`config.mk`:
```
export PLATFORM = ihp-sg13g2
export DESIGN_NAME = alu_share_arb_flat
export DESIGN_NICKNAME = d
export VERILOG_FILES = /design/src/rtl/alu_share_arb_pkg.sv /design/src/rtl/alu_share_arb_if.sv /design/src/rtl/alu_share_arb_slot.sv /design/src/rtl/alu_share_arb.sv /design/src/flat_wrapper.sv
export SDC_FILE = /design/constraint.sdc
export NUM_CORES = 1
export LEC_CHECK = 0
export BUFFER_PORTS_ARGS = -buffer_cell sg13g2_buf_2
export CORE_MARGIN = 20
export CORE_UTILIZATION = 24
export DETAILED_ROUTE_END_ITERATION = 7
export PLACE_DENSITY = 0.5
export SLEW_MARGIN = 15
export SYNTH_ARGS = -nofsm -noshare
export SYNTH_HDL_FRONTEND = slang
export SYNTH_SLANG_ARGS = --single-unit
```
`constraint.sdc`:
```
create_clock -name clk -period 1.1 [get_ports clk]
set_input_delay 0.22 -clock clk [delete_from_list [all_inputs] [get_ports clk]]
set_output_delay 0.22 -clock clk [all_outputs]
set_load 0.05 [all_outputs]
```
`src/rtl/alu_share_arb_pkg.sv`:
```
// Shared definitions for the two-requester ALU sharing arbiter: default widths,
// per-requester slot states and the ALUCtl encoding seen by alu_v2.
package alu_share_arb_pkg;

    localparam int DEF_DATA_W = 32;
    localparam int DEF_CTL_W  = 7;

    typedef enum logic [1:0] {
        ST_FREE     = 2'd0,
        ST_INFLIGHT = 2'd1,
        ST_HELD     = 2'd2
    } slot_state_t;

    localparam logic [DEF_CTL_W-1:0] ALU_AND  = 7'h00;
    localparam logic [DEF_CTL_W-1:0] ALU_OR   = 7'h01;
    localparam logic [DEF_CTL_W-1:0] ALU_ADD  = 7'h02;
    localparam logic [DEF_CTL_W-1:0] ALU_XOR  = 7'h03;
    localparam logic [DEF_CTL_W-1:0] ALU_SUB  = 7'h06;
    localparam logic [DEF_CTL_W-1:0] ALU_SLT  = 7'h07;
    localparam logic [DEF_CTL_W-1:0] ALU_SLTU = 7'h08;

endpackage

```
`src/rtl/alu_share_arb_if.sv`:
```
// One requester's request/response channel to the ALU sharing arbiter.
interface alu_share_arb_if
    import alu_share_arb_pkg::*;
#(
    parameter int DATA_W = DEF_DATA_W,
    parameter int CTL_W  = DEF_CTL_W
) ();

    logic              req_valid;
    logic              req_ready;
    logic [CTL_W-1:0]  req_ctl;
    logic [DATA_W-1:0] req_a;
    logic [DATA_W-1:0] req_b;
    logic              rsp_valid;
    logic              rsp_ready;
    logic [DATA_W-1:0] rsp_out;
    logic              rsp_br;

    modport master (
        output req_valid, req_ctl, req_a, req_b, rsp_ready,
        input  req_ready, rsp_valid, rsp_out, rsp_br
    );

    modport slave (
        input  req_valid, req_ctl, req_a, req_b, rsp_ready,
        output req_ready, rsp_valid, rsp_out, rsp_br
    );

endinterface

```
`src/rtl/alu_share_arb_slot.sv`:
```
// Per-requester slot: tracks one outstanding op and buffers its result until drained.
//   state       | meaning
//   ST_FREE     | no op outstanding, may be granted
//   ST_INFLIGHT | operands sit in the ALU input stage, result captured next edge
//   ST_HELD     | result buffered, rsp_valid high until rsp_ready
module alu_share_slot
    import alu_share_arb_pkg::*;
#(
    parameter int DATA_W = DEF_DATA_W
) (
    input  logic              clk,
    input  logic              rst_n,
    input  logic              i_accept,
    input  logic              i_capture,
    input  logic [DATA_W-1:0] i_alu_out,
    input  logic              i_alu_br,
    input  logic              i_rsp_ready,
    output logic              o_free,
    output logic              o_rsp_valid,
    output logic [DATA_W-1:0] o_rsp_out,
    output logic              o_rsp_br
);

    slot_state_t r_state;
    slot_state_t w_state_nxt;

    always_ff @(posedge clk or negedge rst_n) begin
        if (!rst_n) begin
            r_state <= ST_FREE;
        end else begin
            r_state <= w_state_nxt;
        end
    end

    always_comb begin
        w_state_nxt = r_state;
        unique case (r_state)
            ST_FREE:     if (i_accept) w_state_nxt = ST_INFLIGHT;
            ST_INFLIGHT: w_state_nxt = ST_HELD;
            ST_HELD:     if (i_rsp_ready) w_state_nxt = ST_FREE;
            default:     w_state_nxt = ST_FREE;
        endcase
    end

    always_comb begin
        o_free      = 1'b0;
        o_rsp_valid = 1'b0;
        unique case (r_state)
            ST_FREE:     o_free = 1'b1;
            ST_INFLIGHT: ;
            ST_HELD:     o_rsp_valid = 1'b1;
            default:     ;
        endcase
    end

    // Capture is only ever pulsed on the INFLIGHT->HELD edge, so HELD data stays stable.
    always_ff @(posedge clk or negedge rst_n) begin
        if (!rst_n) begin
            o_rsp_out <= '0;
            o_rsp_br  <= 1'b0;
        end else if (i_capture) begin
            o_rsp_out <= i_alu_out;
            o_rsp_br  <= i_alu_br;
        end
    end

endmodule

```
`src/rtl/alu_share_arb.sv`:
```
// Round-robin share of one external combinational ALU between two requesters:
// registers the winner's operands into the ALU input stage and routes the result back.
module alu_share_arb
    import alu_share_arb_pkg::*;
#(
    parameter int DATA_W = DEF_DATA_W,
    parameter int CTL_W  = DEF_CTL_W
) (
    input  logic              clk,
    input  logic              rst_n,
    alu_share_arb_if.slave    if_req0,
    alu_share_arb_if.slave    if_req1,
    output logic [CTL_W-1:0]  o_alu_ctl,
    output logic [DATA_W-1:0] o_alu_a,
    output logic [DATA_W-1:0] o_alu_b,
    input  logic [DATA_W-1:0] i_alu_out,
    input  logic              i_alu_br
);

    logic              w_free0, w_free1;
    logic              w_elig0, w_elig1;
    logic              w_grant0, w_grant1;
    logic              w_cap0, w_cap1;
    logic              w_rsp_valid0, w_rsp_valid1;
    logic [DATA_W-1:0] w_rsp_out0, w_rsp_out1;
    logic              w_rsp_br0, w_rsp_br1;

    logic              r_s1_valid;
    logic              r_s1_id;
    logic              r_last_grant;
    logic [CTL_W-1:0]  r_alu_ctl;
    logic [DATA_W-1:0] r_alu_a;
    logic [DATA_W-1:0] r_alu_b;

    assign w_elig0 = if_req0.req_valid & w_free0;
    assign w_elig1 = if_req1.req_valid & w_free1;

    // On a tie the requester that did not win last time goes first.
    assign w_grant0 = w_elig0 & (~w_elig1 | r_last_grant);
    assign w_grant1 = w_elig1 & (~w_elig0 | ~r_last_grant);

    assign if_req0.req_ready = w_free0 & w_grant0;
    assign if_req1.req_ready = w_free1 & w_grant1;

    always_ff @(posedge clk or negedge rst_n) begin
        if (!rst_n) begin
            r_s1_valid   <= 1'b0;
            r_s1_id      <= 1'b0;
            r_last_grant <= 1'b1;
            r_alu_ctl    <= '0;
            r_alu_a      <= '0;
            r_alu_b      <= '0;
        end else begin
            r_s1_valid <= w_grant0 | w_grant1;
            if (w_grant0) begin
                r_s1_id      <= 1'b0;
                r_last_grant <= 1'b0;
                r_alu_ctl    <= if_req0.req_ctl;
                r_alu_a      <= if_req0.req_a;
                r_alu_b      <= if_req0.req_b;
            end else if (w_grant1) begin
                r_s1_id      <= 1'b1;
                r_last_grant <= 1'b1;
                r_alu_ctl    <= if_req1.req_ctl;
                r_alu_a      <= if_req1.req_a;
                r_alu_b      <= if_req1.req_b;
            end
        end
    end

    assign o_alu_ctl = r_alu_ctl;
    assign o_alu_a   = r_alu_a;
    assign o_alu_b   = r_alu_b;

    assign w_cap0 = r_s1_valid & ~r_s1_id;
    assign w_cap1 = r_s1_valid & r_s1_id;

    alu_share_slot #(.DATA_W(DATA_W)) u_slot0 (
        .clk         (clk),
        .rst_n       (rst_n),
        .i_accept    (w_grant0),
        .i_capture   (w_cap0),
        .i_alu_out   (i_alu_out),
        .i_alu_br    (i_alu_br),
        .i_rsp_ready (if_req0.rsp_ready),
        .o_free      (w_free0),
        .o_rsp_valid (w_rsp_valid0),
        .o_rsp_out   (w_rsp_out0),
        .o_rsp_br    (w_rsp_br0)
    );

    alu_share_slot #(.DATA_W(DATA_W)) u_slot1 (
        .clk         (clk),
        .rst_n       (rst_n),
        .i_accept    (w_grant1),
        .i_capture   (w_cap1),
        .i_alu_out   (i_alu_out),
        .i_alu_br    (i_alu_br),
        .i_rsp_ready (if_req1.rsp_ready),
        .o_free      (w_free1),
        .o_rsp_valid (w_rsp_valid1),
        .o_rsp_out   (w_rsp_out1),
        .o_rsp_br    (w_rsp_br1)
    );

    assign if_req0.rsp_valid = w_rsp_valid0;
    assign if_req0.rsp_out   = w_rsp_out0;
    assign if_req0.rsp_br    = w_rsp_br0;
    assign if_req1.rsp_valid = w_rsp_valid1;
    assign if_req1.rsp_out   = w_rsp_out1;
    assign if_req1.rsp_br    = w_rsp_br1;

endmodule

```
`src/flat_wrapper.sv`:
```
// flat-port wrapper written by rule: the top's interface ports become plain ports
module alu_share_arb_flat import alu_share_arb_pkg::*;
#(
    parameter int DATA_W = DEF_DATA_W,
    parameter int CTL_W  = DEF_CTL_W
)
  (clk, rst_n, o_alu_ctl, o_alu_a, o_alu_b, i_alu_out, i_alu_br, if_req0_req_valid, if_req0_req_ctl, if_req0_req_a, if_req0_req_b, if_req0_rsp_ready, if_req0_req_ready, if_req0_rsp_valid, if_req0_rsp_out, if_req0_rsp_br, if_req1_req_valid, if_req1_req_ctl, if_req1_req_a, if_req1_req_b, if_req1_rsp_ready, if_req1_req_ready, if_req1_rsp_valid, if_req1_rsp_out, if_req1_rsp_br);
  alu_share_arb_if #(.DATA_W(DATA_W), .CTL_W(CTL_W)) if_req0_i ();
  alu_share_arb_if #(.DATA_W(DATA_W), .CTL_W(CTL_W)) if_req1_i ();
  input  logic clk;
  input  logic rst_n;
  output logic [CTL_W-1:0] o_alu_ctl;
  output logic [DATA_W-1:0] o_alu_a;
  output logic [DATA_W-1:0] o_alu_b;
  input  logic [DATA_W-1:0] i_alu_out;
  input  logic i_alu_br;
  input wire logic [$bits(if_req0_i.req_valid)-1:0] if_req0_req_valid;
  input wire logic [$bits(if_req0_i.req_ctl)-1:0] if_req0_req_ctl;
  input wire logic [$bits(if_req0_i.req_a)-1:0] if_req0_req_a;
  input wire logic [$bits(if_req0_i.req_b)-1:0] if_req0_req_b;
  input wire logic [$bits(if_req0_i.rsp_ready)-1:0] if_req0_rsp_ready;
  output wire logic [$bits(if_req0_i.req_ready)-1:0] if_req0_req_ready;
  output wire logic [$bits(if_req0_i.rsp_valid)-1:0] if_req0_rsp_valid;
  output wire logic [$bits(if_req0_i.rsp_out)-1:0] if_req0_rsp_out;
  output wire logic [$bits(if_req0_i.rsp_br)-1:0] if_req0_rsp_br;
  input wire logic [$bits(if_req1_i.req_valid)-1:0] if_req1_req_valid;
  input wire logic [$bits(if_req1_i.req_ctl)-1:0] if_req1_req_ctl;
  input wire logic [$bits(if_req1_i.req_a)-1:0] if_req1_req_a;
  input wire logic [$bits(if_req1_i.req_b)-1:0] if_req1_req_b;
  input wire logic [$bits(if_req1_i.rsp_ready)-1:0] if_req1_rsp_ready;
  output wire logic [$bits(if_req1_i.req_ready)-1:0] if_req1_req_ready;
  output wire logic [$bits(if_req1_i.rsp_valid)-1:0] if_req1_rsp_valid;
  output wire logic [$bits(if_req1_i.rsp_out)-1:0] if_req1_rsp_out;
  output wire logic [$bits(if_req1_i.rsp_br)-1:0] if_req1_rsp_br;
  assign if_req0_i.req_valid = if_req0_req_valid;
  assign if_req0_i.req_ctl = if_req0_req_ctl;
  assign if_req0_i.req_a = if_req0_req_a;
  assign if_req0_i.req_b = if_req0_req_b;
  assign if_req0_i.rsp_ready = if_req0_rsp_ready;
  assign if_req0_req_ready = if_req0_i.req_ready;
  assign if_req0_rsp_valid = if_req0_i.rsp_valid;
  assign if_req0_rsp_out = if_req0_i.rsp_out;
  assign if_req0_rsp_br = if_req0_i.rsp_br;
  assign if_req1_i.req_valid = if_req1_req_valid;
  assign if_req1_i.req_ctl = if_req1_req_ctl;
  assign if_req1_i.req_a = if_req1_req_a;
  assign if_req1_i.req_b = if_req1_req_b;
  assign if_req1_i.rsp_ready = if_req1_rsp_ready;
  assign if_req1_req_ready = if_req1_i.req_ready;
  assign if_req1_rsp_valid = if_req1_i.rsp_valid;
  assign if_req1_rsp_out = if_req1_i.rsp_out;
  assign if_req1_rsp_br = if_req1_i.rsp_br;
  alu_share_arb #(.DATA_W(DATA_W), .CTL_W(CTL_W)) u_core (.clk(clk), .rst_n(rst_n), .if_req0(if_req0_i), .if_req1(if_req1_i), .o_alu_ctl(o_alu_ctl), .o_alu_a(o_alu_a), .o_alu_b(o_alu_b), .i_alu_out(i_alu_out), .i_alu_br(i_alu_br));
endmodule
```
`ihp-sg13g2_excerpts/config.mk`:
```
# Some lines of ihp-sg13g2/config.mk
# The design's config.mk overrides what is set with ?=.
export DONT_USE_CELLS += \
sg13g2_lgcp_1 \
sg13g2_sighold \
sg13g2_slgcp_1 \
sg13g2_dfrbp_2
export CORE_MARGIN ?= 17.5
export PLACE_DENSITY ?= 0.65
export MIN_ROUTING_LAYER    ?= Metal2
export MAX_ROUTING_LAYER    ?= Metal5
```
`ihp-sg13g2_excerpts/tech.lef`:
```
# Some lines of ihp-sg13g2/lef/sg13g2_tech.lef
LAYER Metal2
  TYPE ROUTING ;
  DIRECTION VERTICAL ;
  PITCH 0.48 ;
  WIDTH 0.20 ;
END Metal2
LAYER Metal3
  TYPE ROUTING ;
  DIRECTION HORIZONTAL ;
  PITCH 0.42 ;
  WIDTH 0.20 ;
END Metal3
LAYER Metal4
  TYPE ROUTING ;
  DIRECTION VERTICAL ;
  PITCH 0.48 ;
  WIDTH 0.20 ;
END Metal4
LAYER Metal5
  TYPE ROUTING ;
  DIRECTION HORIZONTAL ;
  PITCH 0.42 ;
  WIDTH 0.20 ;
END Metal5
# Some lines of ihp-sg13g2/lef/sg13g2_stdcell.lef
SITE CoreSite
  CLASS CORE ;
  SIZE 0.48 BY 3.78 ;
END CoreSite
```
`ihp-sg13g2_excerpts/setRC.tcl`:
```
# Some lines of ihp-sg13g2/setRC.tcl
# Resistance in kohm and capacitance in pF, per um of wire. Final timing uses extracted values instead.
set_layer_rc -layer Metal2 -resistance 2.53519E-03 -capacitance 1.69121E-04
set_layer_rc -layer Metal3 -resistance 1.54329E-03 -capacitance 1.82832E-04
set_layer_rc -layer Metal4 -resistance 6.31424E-04 -capacitance 1.66454E-04
set_layer_rc -layer Metal5 -resistance 6.84051E-04 -capacitance 8.57431E-05
set_wire_rc -signal -resistance 2.07259E-03 -capacitance 1.73072E-04
set_wire_rc -clock -resistance 2.48603E-03 -capacitance 1.44812E-04
```
`ihp-sg13g2_excerpts/cells.lib`:
```
/* Excerpt of the cell library that the flow read, with its values unchanged. It holds, for a
   selection of cell families, the type with the most instances after synthesis (run 1). Some cells
   of the worst setup path after synthesis (run 1) are included. Some of that path's arcs have their
   delay table, in full. Further tables are examples, with their first few index points only. Other
   cells, attributes and tables are omitted. */
/* ihp-sg13g2/lib/sg13g2_stdcell_typ_1p20V_25C.lib */
library (sg13g2_stdcell_typ_1p20V_25C) {
  delay_model : table_lookup;
  capacitive_load_unit (1,pf);
  leakage_power_unit : "1pW";
  time_unit : "1ns";
  voltage_unit : "1V";
  input_threshold_pct_fall : 50;
  input_threshold_pct_rise : 50;
  nom_temperature : 25;
  nom_voltage : 1.2;
  output_threshold_pct_fall : 50;
  output_threshold_pct_rise : 50;
  slew_lower_threshold_pct_fall : 20;
  slew_lower_threshold_pct_rise : 20;
  slew_upper_threshold_pct_fall : 80;
  slew_upper_threshold_pct_rise : 80;
  operating_conditions (sg13g2_stdcell_typ_1p20V_25C) {
    process : 1;
    temperature : 25;
    voltage : 1.2;
  }
  power_lut_template (POWER_7x7ds1) {
    variable_1 : input_transition_time;
    variable_2 : total_output_net_capacitance;
  }
  lu_table_template (TIMING_DELAY_7x7ds1) {
    variable_1 : input_net_transition;
    variable_2 : total_output_net_capacitance;
  }
  power_lut_template (passive_POWER_7x1ds1) {
    variable_1 : input_transition_time;
  }
  cell (sg13g2_a221oi_1) {
    area : 14.5152;
    cell_leakage_power : 157.856;
    pin (Y) {
      direction : "output";
      function : "!((A1*A2)+(B1*B2)+C1)";
      internal_power () {
        related_pin : "C1";
        rise_power (POWER_7x7ds1) {
          index_1 ("0.0186, 0.0966");
          index_2 ("0.001, 0.0234");
          values ( \
            "0.00379407, 0.00411218", \
            "0.0036482, 0.00386888" \
          );
        }
      }
    }
    pin (A1) {
      direction : "input";
      capacitance : 0.00296655;
    }
    pin (A2) {
      direction : "input";
      capacitance : 0.00300247;
    }
    pin (B1) {
      direction : "input";
      capacitance : 0.00292453;
    }
    pin (B2) {
      direction : "input";
      capacitance : 0.00302059;
    }
    pin (C1) {
      direction : "input";
      capacitance : 0.0028559;
    }
  }
  cell (sg13g2_buf_1) {
    area : 7.2576;
    cell_leakage_power : 110.317;
    pin (X) {
      direction : "output";
      function : "A";
    }
    pin (A) {
      direction : "input";
      capacitance : 0.00226339;
    }
  }
  cell (sg13g2_buf_4) {
    area : 14.5152;
    pin (X) {
      direction : "output";
      function : "A";
      timing () {
        related_pin : "A";
        timing_sense : positive_unate;
        timing_type : combinational;
        cell_rise (TIMING_DELAY_7x7ds1) {
          index_1 ("0.0186, 0.0966, 0.174, 0.3294, 0.6408, 1.263, 2.5074");
          index_2 ("0.001, 0.0936, 0.156, 0.2592, 0.432, 0.72, 1.2");
          values ( \
            "0.0708627, 0.146472, 0.190494, 0.262318, 0.382614, 0.582578, 0.915767", \
            "0.112562, 0.189354, 0.233147, 0.305124, 0.425221, 0.625319, 0.958699", \
            "0.142069, 0.221334, 0.264958, 0.336668, 0.456993, 0.657009, 0.989728", \
            "0.186016, 0.270647, 0.313167, 0.384914, 0.504516, 0.704125, 1.03711", \
            "0.250398, 0.343617, 0.387176, 0.458528, 0.576566, 0.774763, 1.10751", \
            "0.343592, 0.452729, 0.497676, 0.567669, 0.685707, 0.882699, 1.21466", \
            "0.476174, 0.609273, 0.659483, 0.731131, 0.84833, 1.04444, 1.3752" \
          );
        }
      }
    }
    pin (A) {
      direction : "input";
      capacitance : 0.00370215;
    }
  }
  cell (sg13g2_dfrbpq_1) {
    area : 48.9888;
    cell_leakage_power : 510.516;
    pin (Q) {
      direction : "output";
      function : "IQ";
    }
    pin (CLK) {
      direction : "input";
      capacitance : 0.00276968;
      internal_power () {
        rise_power (passive_POWER_7x1ds1) {
          index_1 ("0.0186, 0.0966, 0.174");
          values ( \
            "0.0110468, 0.0106605, 0.0106869" \
          );
        }
      }
    }
    pin (D) {
      direction : "input";
      capacitance : 0.00141962;
    }
    pin (RESET_B) {
      direction : "input";
      capacitance : 0.00508666;
    }
    ff (IQ,IQN) {
      clear : "RESET_B'";
      clocked_on : "CLK";
      next_state : "D";
    }
  }
  cell (sg13g2_mux2_1) {
    area : 18.144;
    cell_leakage_power : 246.339;
    pin (X) {
      direction : "output";
      function : "(!S*A0)+(S*A1)";
    }
    pin (A0) {
      direction : "input";
      capacitance : 0.00278055;
    }
    pin (A1) {
      direction : "input";
      capacitance : 0.00288461;
    }
    pin (S) {
      direction : "input";
      capacitance : 0.00505031;
    }
  }
  cell (sg13g2_nand3b_1) {
    area : 12.7008;
    pin (Y) {
      direction : "output";
      function : "!(!A_N*B*C)";
      timing () {
        related_pin : "C";
        timing_sense : negative_unate;
        timing_type : combinational;
        cell_rise (TIMING_DELAY_7x7ds1) {
          index_1 ("0.0186, 0.0966, 0.174, 0.3294, 0.6408, 1.263, 2.5074");
          index_2 ("0.001, 0.0234, 0.039, 0.0648, 0.108, 0.18, 0.3");
          values ( \
            "0.0315096, 0.0961214, 0.139659, 0.211355, 0.330994, 0.530291, 0.861954", \
            "0.0621269, 0.139847, 0.18431, 0.256023, 0.375759, 0.575435, 0.906548", \
            "0.0798479, 0.175476, 0.224255, 0.298282, 0.418232, 0.617284, 0.949049", \
            "0.103538, 0.231987, 0.292106, 0.377111, 0.504108, 0.705561, 1.03732", \
            "0.134111, 0.314845, 0.395351, 0.505231, 0.657139, 0.876721, 1.21638", \
            "0.169325, 0.422866, 0.53763, 0.686415, 0.888048, 1.15876, 1.54254", \
            "0.205154, 0.556267, 0.720519, 0.935841, 1.21424, 1.58237, 2.07152" \
          );
        }
      }
    }
    pin (A_N) {
      direction : "input";
      capacitance : 0.00222256;
    }
    pin (B) {
      direction : "input";
      capacitance : 0.00297309;
    }
    pin (C) {
      direction : "input";
      capacitance : 0.00298984;
    }
  }
  cell (sg13g2_nor2b_2) {
    area : 12.7008;
    pin (Y) {
      direction : "output";
      function : "!(A+!B_N)";
      timing () {
        related_pin : "B_N";
        timing_sense : positive_unate;
        timing_type : combinational;
        cell_fall (TIMING_DELAY_7x7ds1) {
          index_1 ("0.0186, 0.0966, 0.174, 0.3294, 0.6408, 1.263, 2.5074");
          index_2 ("0.001, 0.0468, 0.078, 0.1296, 0.216, 0.36, 0.6");
          values ( \
            "0.0700496, 0.129777, 0.165906, 0.225027, 0.323606, 0.48757, 0.760409", \
            "0.10684, 0.167617, 0.203814, 0.262942, 0.361491, 0.525297, 0.798196", \
            "0.131482, 0.193655, 0.229943, 0.288948, 0.387458, 0.551188, 0.823979", \
            "0.167015, 0.232196, 0.268586, 0.327501, 0.425947, 0.58955, 0.86224", \
            "0.215332, 0.287361, 0.323522, 0.382323, 0.480558, 0.643812, 0.916196", \
            "0.274089, 0.357559, 0.395418, 0.454866, 0.552959, 0.715062, 0.986886", \
            "0.34411, 0.448151, 0.490401, 0.55192, 0.649445, 0.813403, 1.08365" \
          );
        }
      }
    }
    pin (A) {
      direction : "input";
      capacitance : 0.00567165;
    }
    pin (B_N) {
      direction : "input";
      capacitance : 0.00268047;
    }
  }
  cell (sg13g2_nor3_1) {
    area : 9.072;
    cell_leakage_power : 95.0841;
    pin (Y) {
      direction : "output";
      function : "!(A+B+C)";
    }
    pin (A) {
      direction : "input";
      capacitance : 0.00301098;
    }
    pin (B) {
      direction : "input";
      capacitance : 0.00302226;
    }
    pin (C) {
      direction : "input";
      capacitance : 0.00289876;
    }
  }
}
```
Cells and area after synthesis (run 1), for the excerpt's cell types.
Cells by type: dfrbpq_1 (number 144, total area 7054.4 um2); a221oi_1 (number 142, total area 2061.2 um2); nor3_1 (number 139, total area 1261.0 um2); mux2_1 (number 68, total area 1233.8 um2); buf_1 (number 54, total area 391.9 um2); buf_4 (number 14, total area 203.2 um2); nand3b_1 (number 1, total area 12.7 um2); nor2b_2 (number 1, total area 12.7 um2); other types (16) (number 49, total area 733.0 um2); total (number 612, total area 12963.9 um2).

Worst setup path after synthesis (run 1), arc by arc. No wires, ideal clock.

Path type: in2out. Input arrival: 0.2200 ns.

Arcs: nor2b_2 (pins B_N -> Y, transitions fall -> fall, slew at the input 0.0000 ns, fanout 1, load capacitance 0.0036 pF, arc delay 0.0646 ns); buf_4 (pins A -> X, transitions fall -> fall, slew at the input 0.0231 ns, fanout 9, load capacitance 0.0214 pF, arc delay 0.0788 ns); nand3b_1 (pins C -> Y, transitions fall -> rise, slew at the input 0.0314 ns, fanout 1, load capacitance 0.0039 pF, arc delay 0.0450 ns); buf_4 (pins A -> X, transitions rise -> rise, slew at the input 0.0390 ns, fanout 10, load capacitance 0.0358 pF, arc delay 0.1104 ns); buf_4 (pins A -> X, transitions rise -> rise, slew at the input 0.0528 ns, fanout 10, load capacitance 0.0293 pF, arc delay 0.1124 ns); nor2b_1 (pins B_N -> Y, transitions rise -> rise, slew at the input 0.0471 ns, fanout 1, load capacitance 0.0500 pF, arc delay 0.3687 ns).

Arrival time: 0.9999 ns. Required time: 0.8800 ns. Path slack: -0.1199 ns.

==> run summary, run 1 <==
The core outline area came out at approximately 53,000 um2. The data arrival time at the worst-slack endpoint is between 1000 and 1500 ps. The distinct cell type count of the synthesized netlist came out at 24. The worst register-to-register path ends at u_core.o_alu_a[2]$_DFFE_PN0P_. The diode insertion count for antenna repair came out at 0. The worst hold path terminates at u_core.u_slot0.o_rsp_out[4]$_DFFE_PN0P_. The hold violation count in the final report came out at 0. The wire length of the first global-routing pass is ~63,000 um. The global router's overall resource usage came out at 7.669%. The final core area utilization came out at ~37%. The fraction of post-synthesis cell area in the top cell type by area came out at 54.42%. The checks that failed: fanout limit, setup timing. The clock skew after layout came out at 8.572 ps. On the worst path, the slowest cell contributes a delay of around 190 ps. The flow ran to the end, but the final reports show violations. The proportion of power drawn by combinational gates is 42.9%. In the routed layout, each cell is associated on average with a via count of 6.295. The maximum fanout along the worst path is 2. Averaged over all synthesized cells, the footprint is 21.18 um2. Setup repair after global routing could not meet its margin everywhere. The ratio of total power to cell area came out at about 1600 nW/um2. After the first detailed-routing iteration, the DRC count stood at about 340.

The transition at the pin with the smallest max-transition slack came out at roughly 230 ps. The setup path with the least slack is of type reg -> out. The total number of placement rows came out at 60. The number of sinks driven by the clock tree is between 100 and 150. The height of the die came out at around 270 um. The die span in x came out at between 200 and 300 um. The tightest min-delay check is of the in -> reg type. The smallest setup slack after layout is -172.1 ps. Setup violations remaining at the end of the flow were counted as 15. The fmax came out at 0.7861 GHz. The most frequently used cell type in the post-synthesis netlist is sg13g2_dfrbpq_1. The area added between synthesis and finish is 49.22%. The fraction of the cycle the final worst path needs came out at 115.6%. The overflow left after global routing is 0. The TritonCTS buffer count is a little under 50. The number of detailed-route iterations in the first pass came out at 4. The number of max-fanout violations in the final report came out at 1. Once layout is done, the placed cells without fillers occupy slightly below 20,000 um2.

Ranked by instance count, the synthesized netlist is headed by sg13g2_dfrbpq_1, sg13g2_a221oi_1, sg13g2_nor3_1, sg13g2_mux2_1, sg13g2_buf_1. The area enclosed by the die boundary is 74,210 um2. The count of yosys warnings during synthesis is 1. The final max-slew violation count is 0. The worst reg2reg path depth is 8. The register bit count reported by yosys came out at 144. The minimum period implied by the final worst setup slack is between 1000 and 1500 ps. The worst-case IR drop observed on VDD is between 0.02 and 0.03 V. The fraction of layout instances using a drive strength above 1 came out at between 40 and 50%. The post-detailed-routing wire length came out at 44,510 um.

Sorting the synthesized cells by area gives the leading types as sg13g2_dfrbpq_1, sg13g2_a221oi_1, sg13g2_nor3_1, sg13g2_mux2_1, sg13g2_buf_1. Input and output buffers added on the ports amount to about 320. The required time reported for the critical path endpoint is approximately 880 ps.

The congestion estimate from routability-driven global placement came to around 0.60. Pin placement for this block handled ~320 I/O pins. The max-slew headroom at the worst pin came out at 90.80%. The count of maximum capacitance violations came out at 0.

The CTS tree is built. The total negative slack came out at -585.7 ps. The clock tree synthesis step divided the H-tree into 5 levels. Clock-pin slew was measured on the worst setup and hold paths at 30 ps. The worst hold path depth came out at 2. The synthesized netlist net count came out at 793.

The detail route stage leaves a number of antenna-violating nets equal to 0. The final layout net count came out at 1,297. The switching part of the total power is a little over a third. The worst register-to-register path has a setup slack of -40 ps. The half-perimeter wire length after placement is 35,850 um.

The internal power came out at between 20 and 25 mW. Synthesis produced a netlist whose cell count is between 600 and 700. The detail-routed net length per standard cell is between 30 and 40 um. In this run the clock root is driven by a sg13g2_buf_8. The sequential share of power is a little under two fifths. The clock latency reported for the late side of the worst-skew pair came out at 370 ps. The portion of the post-synthesis area used by sequential elements came out at approximately 54%.

In this run the critical register-to-register path is launched from u_core.u_slot1.r_state[1]$_DFFE_PN0P_. The count of unresolved DRC violations after routing is 0. The number of antenna violations at the first check in global routing is 0.

For this floorplan the total number of well-tap instances is 0. For this run, the leading register cell type out of synthesis is sg13g2_dfrbpq_1. In this run, post-CTS hold repair placed 0 buffers.

In this run the cell area measured after placement is ~17,000 um2. The post-synthesis instance area is 12,960 um2. The launch point of the worst path is u_core.u_slot1.r_state[0]$_DFFE_PN0P_. The clock network accounts for between 20 and 25% of the total power. The total buffers and inverters traversed by the critical path is 2. The net switching power is between 10 and 15 mW. The critical path goes through nor2_2 -> nand3_1 -> buf_4 -> and2_2 -> buf_8. Counting along the longest clock path gives a buffer depth of 3.

The initial standard-cell utilization of the core is about 25%. The startpoint identified for the worst hold timing path is i_alu_out[4]. The largest total area in the synthesized netlist belongs to sg13g2_dfrbpq_1.

The total via count in the routed design came out at 7,113. The master of the slowest instance on the critical path is sg13g2_dfrbpq_2. Grouping stages by cell kind, the critical path spends the most delay in simple AND/OR/NAND/NOR gates. The pin count of the biggest net entering global routing is 17. The via count of the first global-routing pass came out at 8,017.

The total leakage power came out at around 2200 nW. The worst setup path is captured at a primary output. The worst setup path is launched from a flop.
[per-stage QoR]
stage / instances / hold slack (ps) / setup WS [ps] / power (mW)
CTS: 1119 / 17.02 / -236.4 / 30.96
detailed placement: 1046 / 308.9 / -196.6 / 24.17
global route: 1130 / 12.19 / -260.9 / 32.78
global placement: 1045 / 303.9 / -67.55 / 24.16
finish: 1130 / 48.05 / -172.1 / 31.47
floorplan: 612 / 283.8 / 11.14 / 19.58
[power groups by stage]
stage          Sequential, mW  Combinational [mW]  Clock, mW
2_1_floorplan            15.3                4.28          0
3_3_place_gp             11.6                12.5          0
3_5_place_dp             11.6                12.6          0
4_1_cts                  11.6                12.9       6.44
5_1_grt                  11.8                14.3       6.71
6_report                 11.6                13.5       6.37
[kinds of logic (layout without fill, tap and decap cells)]
kind of cell	after synthesis	after routing	synth area share (%)
simple gates	161	161	11.32
buf+inv	94	612	8.593
flops	144	144	54.42
compound gates	145	145	16.15
mux	68	68	9.517
[placed cells by master, fill, tap and decap left out]
master,netlist,routed
sg13g2_buf_2,12,377
sg13g2_a221oi_1,142,142
sg13g2_dfrbpq_1,144,139
sg13g2_buf_1,54,102
sg13g2_nor3_1,139,101
sg13g2_buf_8,3,76
sg13g2_mux2_1,68,68
sg13g2_nor3_2,0,38
sg13g2_inv_1,4,19
sg13g2_buf_16,7,19
sg13g2_buf_4,14,18
sg13g2_dfrbpq_2,0,5
sg13g2_nor4_1,4,4
sg13g2_nor2_2,1,3
sg13g2_nor2b_2,1,3
sg13g2_nand2b_1,2,2
sg13g2_nor2b_1,4,2
sg13g2_nand3_1,1,1
sg13g2_and2_2,0,1
sg13g2_nand2_2,0,1
sg13g2_o21ai_1,1,1
sg13g2_inv_4,0,1
sg13g2_nand3b_1,1,1
sg13g2_or2_1,1,1
sg13g2_nand2_1,2,1
sg13g2_a22oi_1,1,1
sg13g2_nor2_1,3,1
sg13g2_and2_1,2,1
sg13g2_a21o_1,1,1
[per-layer routing]
metal   track usage [%]  part of all wire (%)  wire (um)
Metal5                0                 0.079         35
Metal3            14.14                    51      22860
Metal4          0.09330                   2.2        964
Metal2            16.63                    46      20650
[registers in the layout (all words and copies together), names as in the netlist]
signal,flops
u_core.r_s1_valid,1
u_core.u_slot1.o_rsp_out,32
u_core.o_alu_a,32
u_core.u_slot0.o_rsp_br,1
u_core.u_slot1.o_rsp_br,1
u_core.u_slot0.r_state,2
u_core.o_alu_ctl,7
u_core.o_alu_b,32
u_core.u_slot1.r_state,2
u_core.r_s1_id,1
u_core.u_slot0.o_rsp_out,32
u_core.r_last_grant,1
[what timing repair did]
| action | in CTS | in global routing |
|---|---|---|
| resized for setup | 40 | 90 |
| setup endpoints to repair | 51 | 72 |
| pin swaps | 3 | 16 |
| setup buffers | 12 | 17 |
[worst max path at each step]
| stage | to | slack, ps | depth (start not counted) |
|---|---|---|---|
| 4_1_cts | if_req0_req_ready | -240 | 5 |
| 3_3_place_gp | u_core.o_alu_a[19]$_DFFE_PN0P_ | -70 | 7 |
| 5_1_grt | if_req0_req_ready | -260 | 5 |
| 6_report | if_req0_req_ready | -170 | 5 |
| 3_5_place_dp | u_core.o_alu_a[13]$_DFFE_PN0P_ | -200 | 6 |
| 2_1_floorplan | if_req1_req_ready | 10 | 6 |
[layout make-up]
cell class	instances	area [um2]
Timing Repair Buffer	543	5572
Clock inverter	16	87.09
Fill cell	3321	33240
Multi-Input combinational cell	374	5091
Inverter	4	27.22
Sequential cell	144	7063
Clock buffer	49	1504
(Power assumes the default switching activity.)
==> inputs of run 2 (changes only) <==
==> constraint.sdc (replaced) <==
create_clock -name clk -period 1.6 [get_ports clk]
set_input_delay 0.32 -clock clk [delete_from_list [all_inputs] [get_ports clk]]
set_output_delay 0.32 -clock clk [all_outputs]
set_load 0.05 [all_outputs]
==> run summary, run 2 (synthesis results as in run 1) <==
The wire length of the first global-routing pass came out at slightly above 60,000 um. The floorplan has 60 rows. The global router's overall resource usage is under 10%. Dividing the detail-routed via count by the number of cells gives between 6 and 7. The total leakage power is roughly 2300 nW. The number of filler cells placed in the layout is roughly 3,400.

The area added between synthesis and finish is 37.07%. Power spread over the standard cell area amounts to approximately 1200 nW/um2. The count of maximum capacitance violations came out at 0. Setup repair after global routing left no endpoint under its margin. The worst setup path is captured at a primary output. The number of top-level design ports came out at around 320. The post-CTS setup-driven buffer insertion count is 0.

No sink is reached through more buffers than the 3 on the longest clock path. The detail-routed net length per standard cell came out at 40.05 um. The flow inserted 0 tap cells. The number of instances in the placed design came out at 1,020.

The TritonCTS buffer count is 49. The number of max-fanout violations in the final report came to 1. The congestion estimate from routability-driven global placement came to 0.5932. The clock slew at the register clock pins of the worst setup and hold paths is 30 ps.

During placement, the flow inserted port buffers numbering approximately 320. The pin count of the biggest net entering global routing came out at 17. The number of antenna-violating nets in the routed design is 0.

The startpoint identified for the worst register-to-register timing path is u_core.u_slot1.r_state[1]$_DFFE_PN0P_. The clock skew after layout is between 15 and 20 ps. Leaving out fill and tap cells, the most frequent cells in the layout are sg13g2_buf_2, sg13g2_buf_1, sg13g2_dfrbpq_1.

The total via count in the routed design came out at 6,985. The wire-length estimate of the detail-placed layout is approximately 35,000 um. The critical path is of the reg -> out type. The launch point of the worst path is u_core.u_slot0.r_state[1]$_DFFE_PN0P_. The cts-stage hold buffer count is 0. The commonest non-fill, non-tap cell in the layout is sg13g2_buf_2. For this run, the top clock speed supported by timing is between 0.6 and 0.7 GHz. The number of antenna violations at the first check in global routing is 0. The run finished, with violations left. The clock root buffer master is sg13g2_buf_8.

The total negative slack is 0 ps. The required time reported for the critical path endpoint came out at roughly 1300 ps. The number of gates resized after cts came out at 0. The final reports fail on fanout limit. Traced cell by cell, the critical path runs through inv_2 -> buf_2 -> buf_1 -> nor2_1 -> buf_2. The starting DRC count in detailed routing is 345. The worst setup timing slack at the placement stage came out at between 150 and 200 ps. STA classifies the critical path startpoint as a flop.

The overflow left after global routing came out at 0. The fraction of layout instances using a drive strength above 1 came out at a little over a third. The count of endpoints failing setup in the final report is 0. The via count of the first global-routing pass is slightly below 8,000.

The core outline area is roughly 53,000 um2. The die span in x came out at about 270 um. The most numerous cell type found on the critical path is sg13g2_buf_2.

After layout, the worst path uses between 90 and 100% of the clock period. The maximum fanout along the worst path came out at 8. IR analysis of the VDD net gives a maximum drop of 0.008755 V. The count of unresolved DRC violations after routing is 0. Among all stages on the critical path, the largest delay is contributed by sg13g2_dfrbpq_1. At the pin with the least slew margin, the transition time is roughly 270 ps. The clock drives between 100 and 150 sinks. The critical path's largest stage delay came out at 240 ps. TritonCTS built the clock tree. The final instance count without filler cells is between 1,000 and 1,500. After the last flow step, the layout net total stands at approximately 1,300. The number of detailed-route iterations in the first pass is 4. The H-tree depth came out at 5.

Data on the critical path arrives at its endpoint at around 1200 ps. The total design power came out at approximately 21 mW. The post-detailed-routing wire length is 43,460 um.

The height of the die came out at about 270 um. The final max-slew violation count came out at 0. The class of the most critical hold timing path is in -> reg. The area enclosed by the die boundary is ~74,000 um2. The initial utilization of the core area, before any placement, comes to between 20% and 30%. The max-slew headroom at the worst pin is 89.34%. The diode insertion count for antenna repair is 0.

The minimum period implied by the final worst setup slack is 1481 ps. The hold violation count in the final report came to 0. The smallest setup slack after layout is 118.7 ps.

In this run the most critical hold path is launched from i_alu_out[20]. The clock latency reported for the late side of the worst-skew pair is between 300 and 400 ps.
## run 2: final timing paths
check | to | slack (ps) | depth (start not counted)
worst max-delay path | if_req0_rsp_valid | 120 | 5
min in group asynchronous | u_core.o_alu_b[6]$_DFFE_PN0P_ | 340 | 2
worst min register to register | u_core.o_alu_a[9]$_DFFE_PN0P_ | 310 | 2
worst max register to register | u_core.o_alu_b[12]$_DFFE_PN0P_ | 210 | 6
worst min-delay path | u_core.u_slot0.o_rsp_out[20]$_DFFE_PN0P_ | 140 | 2
max in group asynchronous | u_core.u_slot0.o_rsp_out[11]$_DFFE_PN0P_ | 820 | 3
## run 2: worst max-delay path, delay by kind of cell, from the launching register on
kind                   cells  cell delay (ps)
buffers and inverters      4              480
flip-flops                 1              240
AND/OR/NAND/NOR            1               80
## run 2: metal layers
layer	routed length [um]	up-vias	track usage, %	share of wire [%]
Metal1	-	3506	-	-
Metal4	817	0	0.1166	1.9
Metal3	23280	132	14.25	54
Metal5	0	-	0	0
Metal2	19360	3347	15.62	45
## run 2: final cells by class
cell class | count | area, um2 | share of cell area [%]
clock buffers | 49 | 1504 | 8.464
clock inverters | 16 | 87.09 | 0.4901
inverters | 4 | 23.59 | 0.1327
multi-input cells | 374 | 4801 | 27.02
flip-flops and latches | 144 | 7054 | 39.70
repair buffers | 498 | 4300 | 24.20
## run 2: through the flow
step	utilization [%]	instance area (um2)	hold slack (ps)
2_1_floorplan	-	12960	283.8
3_5_place_dp	30.74	16160	303.7
6_report	33.80	17770	138.5
3_3_place_gp	30.74	16160	305.9
4_1_cts	33.77	17760	118.0
5_1_grt	33.80	17770	85.31
## run 2: power breakdown
group | internal (mW) | total (mW) | switching [mW]
registers | 7.27 | 7.94 | 0.675
clock network | 2.99 | 4.37 | 1.38
logic | 2.67 | 8.21 | 5.54
total | 12.9 | 20.5 | 7.59
==> inputs of run 3 (changes only) <==
--- a/config.mk
+++ b/config.mk
@@ -7,9 +7,10 @@
 export LEC_CHECK = 0
 export BUFFER_PORTS_ARGS = -buffer_cell sg13g2_buf_2
 export CORE_MARGIN = 20
-export CORE_UTILIZATION = 24
+export CORE_UTILIZATION = 49
 export DETAILED_ROUTE_END_ITERATION = 7
-export PLACE_DENSITY = 0.5
+export PLACE_DENSITY = 0.86
+export RECOVER_POWER = 100
 export SLEW_MARGIN = 15
 export SYNTH_ARGS = -nofsm -noshare
 export SYNTH_HDL_FRONTEND = slang
==> run summary, run 3 (synthesis results as in run 1) <==
The run finished, with violations left. The checks that failed: fanout limit. The final max-slew violation count is 0.

The fraction of the cycle the final worst path needs is 94.36%. The critical register-to-register path startpoint is u_core.u_slot1.r_state[1]$_DFFE_PN0P_. Measured against its own limit, the worst slew margin works out to between 80 and 90%. The H-tree depth came out at 5. The fraction of layout instances using a drive strength above 1 came out at 23.32%. The final layout net count is about 1,300. The commonest non-fill, non-tap cell in the layout is sg13g2_buf_1.

The most critical setup path has its startpoint at u_core.u_slot0.r_state[1]$_DFFE_PN0P_. The area enclosed by the die boundary is around 41,000 um2. For the final routed database, the setup TNS stands at 0 ps.

The post-detailed-routing wire length is approximately 40,000 um. Power spread over the standard cell area amounts to around 1100 nW/um2. The number of antenna violations at the first check in global routing was 0. The worst hold path belongs to the class in -> reg. The region available for standard cell placement spans between 20,000 and 30,000 um2.

The number of top-level design ports came out at ~320. The total number of placement rows is between 40 and 50. The diode insertion count for antenna repair came out at 0. OpenSTA, run right after detailed placement, puts the worst setup slack at 102.6 ps.

The total leakage power is between 600 and 700 nW. The first global-routing pass estimated 58,740 um of wire. The wire length the detailed router placed on Metal2 is 20,030 um.

The post-route cell area came out at ~17,000 um2. The kind of capture point of the worst setup path is a primary output. The cts-stage hold buffer count is 0.

The number of placed instances, taps included, is around 1,000. TritonCTS built the clock tree. Counting the buffers created by CTS gives between 40 and 50. The initial standard-cell utilization of the core is between 50% and 60%. The pin count of the biggest net entering global routing is 17.

The cell sitting at the root of the clock tree is a sg13g2_buf_8. For this run, design rule violations remaining after detail routing come to 0. The sum of Metal3 wire segment lengths after detailed routing came out at between 15,000 and 20,000 um. The height of the die is about 200 um. In the global route stage, overall resource usage came out at approximately an eighth. Clock latency on the worst-skew pair, taken at its later pin, is roughly 370 ps.

The clock slew at the register clock pins of the worst setup and hold paths is around 30 ps. The die span in x came out at between 200 and 250 um. The detailed router used layers up to and including Metal5. In this run the worst path has a maximum fanout of 8. After layout, the design draws a total of 20.06 mW. The critical path is of the reg -> out type.

Data on the critical path arrives at its endpoint at around 1200 ps. The worst vdd rail ir drop came out at between 0.01 and 0.015 V. The number of max-fanout violations in the final report came out at 1. The post-CTS setup-driven buffer insertion count came out at 0. The total overflow left after global routing is 0.

Across all setup checks in the final design, the least slack found is 90.20 ps. The instance area at placement is between 15,000 and 20,000 um2. The total via count in the routed design is 7,344. For this design, the sink count on the clock tree is between 100 and 150. The maximum number of buffers from clock root to sink is 3. The clock skew after layout came out at 7.337 ps. Buffers placed on the I/O ports in this run total 321. The smallest hold slack came out at roughly 150 ps. Once detailed placement completed, the half-perimeter wirelength came to a little over 30,000 um.

The Metal4 wire length came out at ~2400 um. The final core area utilization is 67.89%. The count of endpoints failing setup in the final report is 0. The tap cell count came out at 0. The detail route stage leaves a number of antenna-violating nets equal to 0.

The via count of the first global-routing pass came to about 7,300. The final instance count without filler cells came out at approximately 1,100. The detail-routed net length per standard cell came out at approximately 37 um. The worst setup path is launched from a flop. The fmax is ~0.66 GHz. The area added between synthesis and finish is 34.88%. The number of detailed-route iterations in the first pass is 5. The final weighted congestion of routability-driven global placement is approximately 0.65. Across the run, the number of max-cap violations was 0. The transition at the pin with the smallest max-transition slack came out at around 370 ps. Setup repair after global routing left no endpoint under its margin. The hold violation count in the final report came out at 0.

The required time reported for the critical path endpoint is between 1000 and 1500 ps. The per-cell via count in the routed design is around 6.8. Counting I/O delays and the setup requirement, the final critical path takes roughly 1500 ps. The library cells used most frequently in the layout, excluding fill and tap cells, are sg13g2_buf_1, sg13g2_buf_2, sg13g2_dfrbpq_1. The startpoint identified for the worst hold timing path is i_alu_out[20]. The starting DRC count in detailed routing is between 600 and 700.
-- run 3: cell count changes in the layout (fill, tap and decap cells not counted) --
| cell | before | now |
|---|---|---|
| sg13g2_buf_1 | 154 | 298 |
| sg13g2_buf_2 | 336 | 193 |
| sg13g2_buf_4 | 6 | 7 |
| sg13g2_buf_8 | 35 | 33 |
-- run 3: layout make-up --
cell class | instances | area (um2)
clock buffer | 49 | 1504
clock inverter | 16 | 87.09
fill | 1193 | 8272
inverter | 4 | 23.59
multi-input combinational | 374 | 4801
sequential | 144 | 7054
timing repair buffer | 498 | 4015
-- run 3: critical path, stage by stage, from the launching register on --
cell and delay (ps):
sg13g2_dfrbpq_1 270, sg13g2_inv_2 100, sg13g2_buf_1 160, sg13g2_nor2_1 120, sg13g2_buf_2 170
-- run 3: metal layers --
metal	vias up	GRT usage, %
Metal1	3505	-
Metal2	3474	31.46
Metal3	357	20.05
Metal4	8	0.8905
Metal5	-	0
-- run 3: final timing paths --
kind,end,slack (ps),cells after the start
max in group asynchronous,u_core.o_alu_ctl[0]$_DFFE_PN0P_,750,3
setup / recovery,if_req0_rsp_valid,90,4
hold reg to reg,u_core.o_alu_a[0]$_DFFE_PN0P_,310,2
setup reg to reg,u_core.o_alu_b[12]$_DFFE_PN0P_,200,7
hold / removal,u_core.u_slot0.o_rsp_out[20]$_DFFE_PN0P_,150,2
min in group asynchronous,u_core.o_alu_a[11]$_DFFE_PN0P_,320,1
-- run 3: what timing repair did --
action | CTS | global route
setup endpoints to repair | 0 | 3
resized for setup | 0 | 3
endpoints found under the hold margin | 0 | 0
-- run 3: report_power, final --
| group | switching (mW) | internal, mW | total, mW |
|---|---|---|---|
| Combinational | 5.50 | 2.25 | 7.75 |
| Clock | 1.34 | 2.99 | 4.34 |
| Sequential | 0.710 | 7.27 | 7.98 |
